==> src/rtl/can_rx_destuff.sv <==
// CAN receive destuffer: SOF detect, stuff-bit removal/flagging, stuff-error check, destuffed bit count.
// Optional CAN_RX_STUFF_ERR_CNT_EN adds a saturating 8-bit stuff-error counter output err_cnt.
module can_rx_destuff #(
  parameter int POST_BITS = 10,
  parameter int IDLE_BITS = 11
) (
  input  logic       clk,
  input  logic       reset,
  input  logic       sp,
  input  logic       rx_bit,
  output logic       data_bit,
  output logic       data_valid,
  output logic       is_stuff,
  output logic [9:0] bit_count,
  output logic       stuff_err,
  output logic       in_frame,
  output logic       ide,
  output logic       rtr,
  output logic [3:0] dlc
`ifdef CAN_RX_STUFF_ERR_CNT_EN
  ,
  output logic [7:0] err_cnt
`endif
);

  typedef enum logic [2:0] {
    S_IDLE,
    S_STUFFED,
    S_STUFF_TAIL,
    S_POST,
    S_ERROR
  } state_t;

  localparam logic [7:0] L_POST_BITS = 8'(POST_BITS);
  localparam logic [7:0] L_IDLE_BITS = 8'(IDLE_BITS);

  state_t     r_state;
  logic [2:0] r_run;
  logic       r_last;
  logic [9:0] r_cnt;
  logic       r_data_bit;
  logic       r_data_valid;
  logic       r_is_stuff;
  logic       r_stuff_err;
  logic       r_in_frame;
  logic       r_ide;
  logic       r_rtr;
  logic [3:0] r_dlc;
  logic [7:0] r_post_cnt;
  logic [7:0] r_idle_cnt;

  state_t     w_state_nxt;
  logic [2:0] w_run_nxt;
  logic       w_last_nxt;
  logic [9:0] w_cnt_nxt;
  logic       w_data_bit_nxt;
  logic       w_data_valid_nxt;
  logic       w_is_stuff_nxt;
  logic       w_stuff_err_nxt;
  logic       w_in_frame_nxt;
  logic       w_ide_nxt;
  logic       w_rtr_nxt;
  logic [3:0] w_dlc_nxt;
  logic [7:0] w_post_nxt;
  logic [7:0] w_idle_nxt;

  logic [9:0] w_cnt_inc;
  logic [2:0] w_run_upd;
  logic [3:0] w_n;
  logic [9:0] w_end;
  logic [7:0] w_post_inc;
  logic [7:0] w_idle_inc;

  assign w_cnt_inc  = r_cnt + 10'd1;
  assign w_run_upd  = (rx_bit == r_last) ? (r_run + 3'd1) : 3'd1;
  assign w_post_inc = r_post_cnt + 8'd1;
  assign w_idle_inc = r_idle_cnt + 8'd1;

  // Stuffing region ends on the last CRC bit; data length saturates at 8 bytes.
  assign w_n   = r_rtr ? 4'd0 : ((r_dlc > 4'd8) ? 4'd8 : r_dlc);
  assign w_end = (r_ide ? 10'd54 : 10'd34) + {3'b000, w_n, 3'b000};

  always_comb begin
    w_state_nxt      = r_state;
    w_run_nxt        = r_run;
    w_last_nxt       = r_last;
    w_cnt_nxt        = r_cnt;
    w_data_bit_nxt   = r_data_bit;
    w_data_valid_nxt = 1'b0;
    w_is_stuff_nxt   = 1'b0;
    w_stuff_err_nxt  = 1'b0;
    w_in_frame_nxt   = r_in_frame;
    w_ide_nxt        = r_ide;
    w_rtr_nxt        = r_rtr;
    w_dlc_nxt        = r_dlc;
    w_post_nxt       = r_post_cnt;
    w_idle_nxt       = r_idle_cnt;
    if (sp) begin
      case (r_state)
        S_IDLE: begin
          if (!rx_bit) begin
            w_data_valid_nxt = 1'b1;
            w_data_bit_nxt   = 1'b0;
            w_cnt_nxt        = 10'd1;
            w_run_nxt        = 3'd1;
            w_last_nxt       = 1'b0;
            w_ide_nxt        = 1'b0;
            w_rtr_nxt        = 1'b0;
            w_dlc_nxt        = 4'd0;
            w_post_nxt       = 8'd0;
            w_in_frame_nxt   = 1'b1;
            w_state_nxt      = S_STUFFED;
          end
        end
        S_STUFFED: begin
          if (r_run == 3'd5) begin
            if (rx_bit != r_last) begin
              w_is_stuff_nxt = 1'b1;
              w_run_nxt      = 3'd1;
              w_last_nxt     = rx_bit;
            end else begin
              w_stuff_err_nxt = 1'b1;
              w_idle_nxt      = 8'd0;
              w_state_nxt     = S_ERROR;
            end
          end else begin
            w_data_valid_nxt = 1'b1;
            w_data_bit_nxt   = rx_bit;
            w_cnt_nxt        = w_cnt_inc;
            w_run_nxt        = w_run_upd;
            w_last_nxt       = rx_bit;
            // r_cnt is the index of this destuffed bit; extended frames re-load rtr after the SRR.
            if (r_cnt == 10'd12) w_rtr_nxt = rx_bit;
            if (r_cnt == 10'd13) w_ide_nxt = rx_bit;
            if (!r_ide && r_cnt >= 10'd15 && r_cnt <= 10'd18) w_dlc_nxt = {r_dlc[2:0], rx_bit};
            if (r_ide && r_cnt == 10'd32) w_rtr_nxt = rx_bit;
            if (r_ide && r_cnt >= 10'd35 && r_cnt <= 10'd38) w_dlc_nxt = {r_dlc[2:0], rx_bit};
            if (w_cnt_inc == w_end) begin
              w_state_nxt = (w_run_upd == 3'd5) ? S_STUFF_TAIL : S_POST;
            end
          end
        end
        S_STUFF_TAIL: begin
          if (rx_bit != r_last) begin
            w_is_stuff_nxt = 1'b1;
            w_run_nxt      = 3'd1;
            w_last_nxt     = rx_bit;
            w_state_nxt    = S_POST;
          end else begin
            w_stuff_err_nxt = 1'b1;
            w_idle_nxt      = 8'd0;
            w_state_nxt     = S_ERROR;
          end
        end
        S_POST: begin
          w_data_valid_nxt = 1'b1;
          w_data_bit_nxt   = rx_bit;
          w_cnt_nxt        = w_cnt_inc;
          w_post_nxt       = w_post_inc;
          if (w_post_inc == L_POST_BITS) begin
            w_in_frame_nxt = 1'b0;
            w_state_nxt    = S_IDLE;
          end
        end
        S_ERROR: begin
          if (rx_bit) begin
            w_idle_nxt = w_idle_inc;
            if (w_idle_inc == L_IDLE_BITS) begin
              w_in_frame_nxt = 1'b0;
              w_state_nxt    = S_IDLE;
            end
          end else begin
            w_idle_nxt = 8'd0;
          end
        end
        default: w_state_nxt = S_IDLE;
      endcase
    end
  end

  always_ff @(posedge clk or posedge reset) begin
    if (reset) begin
      r_state      <= S_IDLE;
      r_run        <= 3'd0;
      r_last       <= 1'b1;
      r_cnt        <= 10'd0;
      r_data_bit   <= 1'b0;
      r_data_valid <= 1'b0;
      r_is_stuff   <= 1'b0;
      r_stuff_err  <= 1'b0;
      r_in_frame   <= 1'b0;
      r_ide        <= 1'b0;
      r_rtr        <= 1'b0;
      r_dlc        <= 4'd0;
      r_post_cnt   <= 8'd0;
      r_idle_cnt   <= 8'd0;
    end else begin
      r_state      <= w_state_nxt;
      r_run        <= w_run_nxt;
      r_last       <= w_last_nxt;
      r_cnt        <= w_cnt_nxt;
      r_data_bit   <= w_data_bit_nxt;
      r_data_valid <= w_data_valid_nxt;
      r_is_stuff   <= w_is_stuff_nxt;
      r_stuff_err  <= w_stuff_err_nxt;
      r_in_frame   <= w_in_frame_nxt;
      r_ide        <= w_ide_nxt;
      r_rtr        <= w_rtr_nxt;
      r_dlc        <= w_dlc_nxt;
      r_post_cnt   <= w_post_nxt;
      r_idle_cnt   <= w_idle_nxt;
    end
  end

  assign data_bit   = r_data_bit;
  assign data_valid = r_data_valid;
  assign is_stuff   = r_is_stuff;
  assign bit_count  = r_cnt;
  assign stuff_err  = r_stuff_err;
  assign in_frame   = r_in_frame;
  assign ide        = r_ide;
  assign rtr        = r_rtr;
  assign dlc        = r_dlc;

`ifdef CAN_RX_STUFF_ERR_CNT_EN
  logic [7:0] r_err_cnt;

  always_ff @(posedge clk or posedge reset) begin
    if (reset) begin
      r_err_cnt <= 8'd0;
    end else if (w_stuff_err_nxt && r_err_cnt != 8'hFF) begin
      r_err_cnt <= r_err_cnt + 8'd1;
    end
  end

  assign err_cnt = r_err_cnt;
`endif

endmodule

==> config.mk <==
export PLATFORM = asap7
export DESIGN_NAME = can_rx_destuff
export DESIGN_NICKNAME = d
export VERILOG_FILES = /design/src/rtl/can_rx_destuff.sv
export SDC_FILE = /design/constraint.sdc
export NUM_CORES = 1
export LEC_CHECK = 0
export BUFFER_PORTS_ARGS = -buffer_cell BUFx2_ASAP7_75t_R
export CORE_ASPECT_RATIO = 2
export CORE_UTILIZATION = 53
export CORNER = BC
export CTS_CLUSTER_DIAMETER = 10
export DETAILED_ROUTE_END_ITERATION = 7
export GPL_TIMING_DRIVEN = 0
export HOLD_SLACK_MARGIN = 10.0
export PLACE_DENSITY = 0.75
export RECOVER_POWER = 100
export SLEW_MARGIN = 20
export SYNTH_ARGS = -nofsm -noshare
export SYNTH_HDL_FRONTEND = slang
export SYNTH_SLANG_ARGS = --single-unit
==> constraint.sdc <==
# times in ps, capacitances in fF
create_clock -name clk -period 210 [get_ports clk]
set_input_delay 31.5 -clock clk [delete_from_list [all_inputs] [get_ports clk]]
set_output_delay 31.5 -clock clk [all_outputs]
set_load 1 [all_outputs]
Word-level counts from Yosys, hierarchy flattened

Cells that the tools add are included.
W data, S select, Z words.

Order comparisons: 5
Equality and inequality tests: 25
Mux-type cells: 61
Add/subtract/negate cells: 5
Reductions and logical operators: 22

Operators by type and width:

| operator                | count |
|---|---|
| $mux W3                 | 11 |
| $mux W8                 | 4 |
| $pmux W10 S3            | 1 |
| $mux W4                 | 6 |
| $pmux W8 S3             | 1 |
| $mux W1                 | 23 |
| $eq A10 B4 Y1 const B   | 2 |
| $mux W10                | 2 |
| $add A8 B1 Y8 const B   | 2 |
| $eq A8 B4 Y1 const B    | 2 |
| $pmux W8 S2             | 1 |
| $pmux W3 S5             | 1 |
| $reduce_and A5 Y1       | 3 |
| $ne A2 B2 Y1 const B    | 7 |
| $ne A3 B3 Y1 const B    | 4 |
| $pmux W1 S3             | 4 |
| $reduce_bool A3 Y1      | 4 |
| $add A10 B1 Y10 const B | 1 |
| $eq A10 B6 Y1 const B   | 1 |
| $eq A10 B8 Y1           | 1 |
| $ge A10 B4 Y1 const B   | 1 |
| $ge A10 B6 Y1 const B   | 1 |
| $le A10 B5 Y1 const B   | 1 |
| $le A10 B6 Y1 const B   | 1 |
| 20 further kinds        | 33 |

Input port bits: 4
Word-level logic and storage cells: 132
Register bits: 44
Output and inout port bits: 21

Logic depth before layout (Yosys ltp)

Gate-level depths: netlist of run 1.

Depth in word-level cells: 8
Gate-level depth with buffers: 9
Mapped depth without buffers: 7

Worst setup path after synthesis of run 1

No wires, ideal clock.

Kind: reg2reg
From: register r_cnt[3], in the netlist bit_count[3]
To: register r_state[2]
Required time: 195.2 ps
Library setup time: 14.8 ps
Clock period less this slack: 231.3 ps
Buffers on the path: 2
Stages on the path, launching flop included: 9
Arrival time: 216.5 ps
Slack: -21.3 ps
Cells stage by stage: DFFASRHQNx1 > BUFx6f > OR4x1 > BUFx6f > OR2x2 > XNOR2x2 > AO211x2 > AND5x1 > OA211x2

Cells in the longest elaborated chain, start to end: 4

RTL lines:

| element                            | RTL line | text |
|---|---|---|
| from (decl)                        | 40       | `logic [9:0] r_cnt;` |
| from (signal assigned)             | 201      | `r_cnt <= w_cnt_nxt;` |
| $add A10 B1 Y10                    | 74       | `assign w_cnt_inc = r_cnt + 10'd1;` |
| $eq A10 B8 Y1                      | 138      | `if (w_cnt_inc == w_end) begin` |
| $ne A3 B3 Y1 (no source line)      | n/a      |  |
| $reduce_and A7 Y1 (no source line) | n/a      |  |
| to (signal assigned)               | 198      | `r_state <= w_state_nxt;` |
| to (decl)                          | 37       | `state_t r_state;` |

No other way between the ends.
A chain may end at the register's enable or synchronous reset.

Worst setup path in the final report of run 1

From: register r_cnt[2], in the netlist bit_count[2]
To: register r_state[2]

The elaborated chain is that of the path after synthesis.

==> out/metrics.csv, run 1 <==
metric;value;unit
clock slew at reported path FFs;20;ps
Slew Viols, Final;0;
row cnt;48;
Min-Delay Path Class;input pin to flop;
Layout fillers;491;
Final WS setup;-20.4;ps
I/O pin total;25;
endpoint class of the critical path;flop;
via count;3772;
area fraction of the dominant cell type after synthesis;0.359;
CTS Buffer Depth;2;
top cells by count, synth;44 x DFFASRHQNx1, 44 x INVx1, 31 x AO21x1;
peak supply drop;7.31;mV
Cell Count, Final, Fillers Out;552;
Die Span Y;15.2;µm
Ant. Diodes;0;
setup TNS;-198;ps
final worst-path cycle share;1.10;
Placed Cells incl. Taps;520;
DR pass1 iterations;4;
Max-slew headroom;0.131;
hold slack;14.5;ps
critical path type;flop to flop;
dominant cell type by area after synthesis;DFFASRHQNx1;
simple-gate portion of the synthesized area;0.266;
WL M4;64;µm
measured slew at the worst slew-check pin;278;ps
Final Core Density;0.664;
Period minus WS final;230;ps
clock sink total;44;
clk_skew;3.16;ps
CP arrival;260;ps
Port Buffer Count;22;
CTS buffer count;5;
#FFs+latches synth;44;
RSZ-0062 raised after global routing;true;
largest family of logic cells by synthesized area;simple AND/OR/NAND/NOR gates;
remaining global-route overflow;0;
WP data required;240;ps
largest net degree at the start of global routing;45;
hold path depth;3;
Power per Cell Area;36000;nW/µm²
ranking of synthesized cells by area;DFFASRHQNx1 36%, AO21x1 5.8%, OA21x2 4.8%;
Reg2Reg Depth;8;
Final GP Congestion;0.602;
Die Area;131;µm²
Cell Area, Synth;46.5;µm²
Post-synth ARST share;1.00;
Seq/Total Area, Yosys;0.359;
adder-cell area share of the yosys netlist;0;
ANT nets after route;0;
M2 WL;298;µm
Syn Inst Count;359;
initial cell density of the core;0.544;
Area Overhead vs Synth;22.0;%
CTS Hold Bufs;0;
XOR/XNOR Fraction of Synth Area;0.0242;
Yosys warning count;1;
share of layout cells above drive strength 1;0.329;
Fmax achieved;4.34;GHz
number of remaining DRC errors;0;
DR WL/cell;1.91;µm
final setup vio count;14;
Via-to-Cell Ratio;6.83;
vias in the first global route;3536;
P_leak;31.1;nW
Chip Width;8.62;µm
type of origin of the critical path;flop;
clock latency on the worst-skew pair;44;ps
post-DP HPWL;777;µm
post-synthesis compound-gate area fraction;0.265;
H-Tree Depth;2;
CORE AREA;85.4;µm²
nets;459;
Top FF cell, synth;DFFASRHQNx1;
first-pass GRT wire length;1670;µm
DRC marker count from the first detailed-route iteration;76;
Detailed Route WL;1050;µm
worst-path maximum fanout;7;
violated checks;negative setup slack;
final hold violations;0;
Mapped Avg Cell Area;0.129;µm²
All-Layer GR Usage;0.0999;
Max-Cap Viols;0;
M3 wire len;651;µm
Yosys cell types;38;
CTS tree;built;
root buffer cell;BUFx4;
status;complete, but fails checks;
## placed cells by master (no fill, tap or decap), drive strengths merged, types with 13 or more instances in the layout
master	synthesis	final
AND3	23	23
AO21	31	31
DFFASRHQN	44	44
OAI21	15	15
AND2	13	13
OR3	21	21
INV	45	46
NAND2	20	20
TIEHI	1	44
NOR2	14	14
BUF	23	76
OA21	22	22
## layer usage
metal | share of wire | vias up | global-route usage
M1 | - | 1425 | -
M2 | 0.28 | 2112 | 0.163
M3 | 0.62 | 197 | 0.264
M4 | 0.061 | 38 | 0.0154
M5 | 0.036 | 0 | 0.0328
M6 | 0 | 0 | 0
M7 | 0 | - | 0
## cell type report
cell class	instances	area, µm²	share of cell area
plain buffers	18	1.65	0.0291
tie cells	44	1.92	0.0339
multi-input cells	246	26.3	0.463
repair buffers	51	4.52	0.0797
clock buffers	7	0.758	0.0134
flip-flops and latches	44	16.7	0.294
clock inverters	1	0.0875	0.00154
inverters	45	2.01	0.0355
well taps	96	2.80	0.0494
## worst max-delay path: stages, from the launching register on
cell and delay [ps]:
DFFASRHQNx1 45, BUFx6f 15, OR4x1 27, BUFx6f 18, OR2x6 20, XNOR2x2 22, AO211x2 21, AND5x1 27
OA211x2 19
## state kept, by name, summed over array words and instances (netlist names), 3 cells and up
| register | count |
|---|---|
| bit_count | 10 |
| r_post_cnt | 8 |
| r_run | 3 |
| dlc | 4 |
| r_idle_cnt | 8 |
| r_state | 3 |
## cells by family after synthesis
group,Yosys count
compound gates,107
xor+xnor,7
buf+inv,68
flops,44
other cells,1
simple gates,132
## report_power, final
group / total (W) / switching (W) / internal, W
clock: 0.000196 / 0.000109 / 0.0000877
sequential: 0.000504 / 0.0000946 / 0.000410
combinational: 0.00134 / 0.000688 / 0.000651
## path summary, 6_finish.rpt
check | from | endpoint | slack, ps
min in group asynchronous | reset | data_bit | 55
max | bit_count[2] | r_state[2] | -20
min reg2reg | data_bit | data_bit | 48
max in group asynchronous | reset | r_last | 59
max reg2reg | bit_count[2] | r_state[2] | -20
min | rx_bit | r_last | 15
## through the flow
stage               setup WS (ps)  total power (W)  instance area (µm²)
floorplan                   -17.6          0.00153                 48.4
global placement            -26.5          0.00169                 52.8
detailed placement          -27.3          0.00170                 52.9
CTS                         -24.0          0.00202                 56.1
global route                -25.3          0.00211                 56.7
finish                      -20.4          0.00204                 56.7
## what timing repair did
item,CTS,global route
setup buffers,20,10
pin swaps,18,18
cloned,0,0
resized for setup,15,10
setup endpoints to repair,15,22
Power figures use the tool's default switching activity.
==> inputs of run 2 (changes only) <==
==> constraint.sdc (replaced) <==
# times in ps, capacitances in fF
create_clock -name clk -period 210 [get_ports clk]
set_input_delay 21 -clock clk [delete_from_list [all_inputs] [get_ports clk]]
set_output_delay 21 -clock clk [all_outputs]
set_load 1 [all_outputs]
==> run 2 against run 1 <==
  * The run still ends with negative setup slack unresolved
  * Setup slack about the same
  * First-iteration DRC count down 13%
  * Register-to-register slack about the same
  * Global-route usage about the same
  * Non-clock buffer count up 3
  * Hold slack better by 0.53 ps
  * Critical path type unchanged
==> out/metrics.csv, run 2 (synthesized netlist as in run 1, its figures left out) <==
metric;value;unit
slowest CP cell;DFFASRHQNx1;
nets;462;
Via-to-Cell Ratio;6.84;
H-Tree Depth;2;
Die Span Y;15.2;µm
status;complete, but fails checks;
Max-Cap Viols;0;
critical path type;flop to flop;
power share of the clock group;0.095;
measured slew at the worst slew-check pin;278;ps
P_leak;31.4;nW
CTS tree;built;
setup TNS;-106;ps
initial cell density of the core;0.544;
Chip Width;8.62;µm
Fmax achieved;4.34;GHz
row cnt;48;
remaining global-route overflow;0;
Detailed Route WL;1050;µm
Port Buffer Count;22;
Ant. Diodes;0;
GR peak layer;M3;
final hold violations;0;
All-Layer GR Usage;0.100;
DR WL/cell;1.89;µm
ANT nets after route;0;
area of the multi-input gates;26.3;µm²
DR pass1 iterations;4;
final worst-path cycle share;1.10;
Slew Viols, Final;0;
clock latency on the worst-skew pair;43;ps
worst-path maximum fanout;7;
largest net degree at the start of global routing;45;
Flop pwr share;0.246;
I/O pin total;25;
peak supply drop;7.39;mV
clk_skew;3.09;ps
RSZ-0062 raised after global routing;true;
final setup vio count;13;
violated checks;negative setup slack;
Final Core Density;0.668;
Area Overhead vs Synth;22.6;%
CTS Buffer Depth;2;
Final WS setup;-20.4;ps
clock sink total;44;
Period minus WS final;230;ps
M4 Track Usage GR;0.0151;
max reg flops;10;
Cell Count, Final, Fillers Out;555;
Min-Delay Path Class;input pin to flop;
via count;3794;
vias in the first global route;3554;
crit-path cells;BUFx6f, OR4x1, BUFx6f, OR2x6, XNOR2x2, AO211x2, AND5x1, OA211x2;
Final GP Congestion;0.602;
Die Area;131;µm²
share of layout cells above drive strength 1;0.336;
clock slew at reported path FFs;20;ps
post-DP HPWL;777;µm
internal power;0.00116;W
endpoint class of the critical path;flop;
slowest cell delay on critical path;45;ps
root buffer cell;BUFx4;
Max-slew headroom;0.130;
Register Area;16.7;µm²
CORE AREA;85.4;µm²
GRT M2 Usage;0.164;
CTS buffer count;5;
first-pass GRT wire length;1680;µm
WP data required;240;ps
net switching share of the total power;0.436;
Worst Path Buf+Inv;2;
Comb pwr share;0.659;
CP arrival;260;ps
Most Frequent Cell on Critical Path;BUFx6f;
CP top delay family;simple AND/OR/NAND/NOR gates;
Place WS;-27.3;ps
Power per Cell Area;36000;nW/µm²
Layout fillers;487;
hold slack;15.0;ps
Switch Pwr;0.000894;W
number of remaining DRC errors;0;
type of origin of the critical path;flop;
Placed Cells incl. Taps;520;
grt M3 use;0.264;
most frequent cells in the layout;44 x DFFASRHQNx1, 44 x TIEHIx1, 43 x INVx1, 39 x BUFx2, 31 x AO21x1;
DRC marker count from the first detailed-route iteration;66;
run 2: changes by cell type in the layout (fill, tap and decap cells not counted):
cell / delta
BUFx3: +2
BUFx2: +1
NOR2x1: -1
NOR2x2: +1
run 2: what timing repair did:
item	in CTS	in global routing
setup buffers	20	10
hold buffers	2	1
pin swaps	18	18
endpoints found under the hold margin	2	5
setup endpoints to repair	15	22
resized for setup	15	10
run 2: metrics by stage:
stage	area [µm²]	power [W]
after CTS	56.2	0.00203
after global routing	57.0	0.00212
after floorplan	48.4	0.00153
after detailed placement	52.9	0.00170
final	57.0	0.00205
after global placement	52.8	0.00169
run 2: area by class of cell:
cell class                      count  area share
Sequential cell                    44       0.293
Inverter                           45      0.0353
Timing Repair Buffer               54      0.0834
Clock inverter                      1     0.00153
Tie cell                           44      0.0338
Multi-Input combinational cell    246       0.462
Clock buffer                        7      0.0133
Tap cell                           96      0.0491
Buffer                             18      0.0292
run 2: power by group through the flow:
stage                     sequential (W)  clock, W  combinational [W]
after global placement          0.000517         0            0.00117
final                           0.000505  0.000195            0.00135
after global routing            0.000513  0.000203            0.00140
after floorplan                 0.000504         0            0.00103
after detailed placement        0.000518         0            0.00118
after CTS                       0.000503  0.000197            0.00133
run 2: worst reg2reg max path, stage by stage (launching register included):
cell	delay [ps]
DFFASRHQNx1	45
BUFx6f	16
OR4x1	27
BUFx6f	18
OR2x6	22
XNOR2x2	22
AO211x2	21
AND5x1	27
OA211x2	19
run 2: final timing paths:
path,startpoint,end,slack [ps],depth (start not counted)
max in group asynchronous,reset,r_last,57,3
max reg2reg,bit_count[2],r_state[2],-20,8
min in group asynchronous,reset,r_post_cnt[6],57,3
min,sp,is_stuff,15,2
min reg2reg,data_bit,data_bit,48,2
max,bit_count[2],r_state[2],-20,8
run 2: layer usage:
metal / wire (µm) / part of all wire
M2: 300 / 0.29
M3: 649 / 0.62
M4: 60 / 0.057
M5: 40 / 0.038
M6: 0 / 0
M7: 0 / 0
==> inputs of run 3 (changes only) <==
CORE_MARGIN = 2.5   (was unset)
PLACE_DENSITY = 0.72   (was 0.75)
clock period = 260 ps   (was 210 ps; I/O delays follow)
==> run 3 against run 2 <==
  * The run now ends clean
  * Fmax decreased by 8.1%
  * Combinational power decreased by 29%
  * Utilization decreased by 3.6 points
  * Critical path depth unchanged
  * Hold slack improved by 0.57 ps
  * Die area increased by 61%
  * Clock skew about the same
  * Via count decreased by 5.8%
  * Sequential power decreased by 19%
  * Non-clock buffer count decreased by 26
  * First-iteration DRC count increased by 100%
  * Critical endpoint unchanged
  * Highest routed layer unchanged
==> out/metrics.csv, run 3 (synthesized netlist as in run 1, its figures left out) <==
metric;value;unit
share of layout cells above drive strength 1;0.282;
DRC marker count from the first detailed-route iteration;134;
first-pass GRT wire length;1630;µm
WP data required;290;ps
Die Area;212;µm²
RSZ-0062 raised after global routing;false;
GR peak layer;M3;
setup bufs post-CTS;0;
Area Overhead vs Synth;15.1;%
final setup vio count;0;
final hold violations;0;
CTS buffer count;5;
root buffer cell;BUFx4;
H-Tree Depth;2;
All-Layer GR Usage;0.0580;
Via-to-Cell Ratio;6.75;
ANT nets after route;0;
Period minus WS final;251;ps
WL M4;88;µm
row cnt;48;
CP arrival;281;ps
CORE AREA;84.7;µm²
Max-slew headroom;0.112;
most frequent cells in the layout;46 x BUFx2, 44 x INVx1, 44 x DFFASRHQNx1, 44 x TIEHIx1, 31 x AO21x1;
clk_skew;3.14;ps
clock latency on the worst-skew pair;43;ps
grt M3 use;0.147;
Max-Cap Viols;0;
vias in the first global route;3347;
GRT M2 Usage;0.0976;
I/O pin total;25;
Slew Viols, Final;0;
clock slew at reported path FFs;19;ps
Final WS setup;9.25;ps
P_leak;26.9;nW
M2 WL;288;µm
DR pass1 iterations;4;
type of origin of the critical path;flop;
Port Buffer Count;22;
via count;3573;
initial cell density of the core;0.549;
Fmax achieved;3.99;GHz
CTS tree;built;
Final GP Congestion;0.582;
max reg flops;10;
commonest non-fill, non-tap cell in the layout;BUFx2;
M4 Track Usage GR;0.0173;
Post-CTS Resized;0;
Chip Width;11.6;µm
number of remaining DRC errors;0;
Min-Delay Path Class;input pin to flop;
largest net degree at the start of global routing;45;
DR WL/cell;1.95;µm
nets;436;
critical path type;flop to flop;
final worst-path cycle share;0.964;
Power per Cell Area;28500;nW/µm²
setup TNS;0;ps
status;completed;
peak supply drop;6.00;mV
endpoint class of the critical path;flop;
post-DP HPWL;811;µm
remaining global-route overflow;0;
Detailed Route WL;1030;µm
clock sink total;44;
Place WS;18.0;ps
M3 wire len;637;µm
Die Span Y;18.2;µm
Ant. Diodes;0;
worst-path maximum fanout;10;
Layout fillers;506;
CTS Buffer Depth;2;
measured slew at the worst slew-check pin;284;ps
## run 3: changes by cell type in the layout (fill, tap and decap cells not counted), moves of 2 or more
| cell | previous run | this run |
|---|---|---|
| BUFx3 | 22 | 0 |
| BUFx6f | 11 | 1 |
| BUFx2 | 39 | 46 |
| AND2x2 | 11 | 13 |
| AND2x4 | 2 | 0 |
| AO22x1 | 2 | 4 |
| AO22x2 | 2 | 0 |
## run 3: critical path, cell delays in order, from the launching register on
cell and delay [ps]:
DFFASRHQNx1 40, BUFx2 25, OR4x1 33, BUFx6f 18, OR2x2 23, XNOR2x2 24, AO211x2 22, AND5x1 28
OA211x2 20
## run 3: report_power, final
part | internal [W] | total (W) | leakage (nW) | switching, W
combinational | 0.000432 | 0.000952 | 21.5 | 0.000520
sequential | 0.000331 | 0.000411 | 4.70 | 0.0000803
clock | 0.0000791 | 0.000164 | 0.701 | 0.0000850
## run 3: path summary, 6_finish.rpt
check                        startpoint           end  slack [ps]  depth (start not counted)
setup / recovery           bit_count[1]    r_state[2]           9                          8
min in group asynchronous         reset  bit_count[5]          50                          2
hold / removal                       sp        r_last          16                          3
max in group asynchronous         reset        r_last         111                          2
hold reg to reg                  r_last        r_last          48                          1
setup reg to reg           bit_count[1]    r_state[2]           9                          8
## run 3: final cells by class
class / instances / area, µm² / area share
well taps: 96 / 2.80 / 0.0523
repair buffers: 23 / 1.68 / 0.0313
multi-input cells: 246 / 25.8 / 0.482
clock inverters: 1 / 0.0729 / 0.00136
flip-flops and latches: 44 / 16.7 / 0.312
clock buffers: 7 / 0.816 / 0.0153
plain buffers: 23 / 1.75 / 0.0327
tie cells: 44 / 1.92 / 0.0360
inverters: 45 / 1.98 / 0.0371
## run 3: timing repair
| action | CTS | global route |
|---|---|---|
| endpoints found under the setup margin | 0 | 0 |
| hold buffers | 1 | 0 |
| hold endpoints to repair | 1 | 0 |
## run 3: per-stage QoR
step | hold WS [ps] | total power, W | instances | instance area (µm²) | utilization
2_1_floorplan | 45.3 | 0.00123 | 402 | 48.4 | -
3_3_place_gp | 47.0 | 0.00137 | 520 | 52.8 | 0.623
3_5_place_dp | 47.2 | 0.00137 | 520 | 52.8 | 0.623
4_1_cts | 14.2 | 0.00154 | 529 | 53.7 | 0.635
5_1_grt | 14.0 | 0.00158 | 529 | 53.5 | 0.632
6_report | 15.6 | 0.00153 | 529 | 53.5 | 0.632
## run 3: routing by layer
metal  part of all wire  vias up
M3                 0.62      201
M4                0.085       21
M5                0.019        0
M2                 0.28     1972
M7                    0        -
M1                    -     1379
M6                    0        0
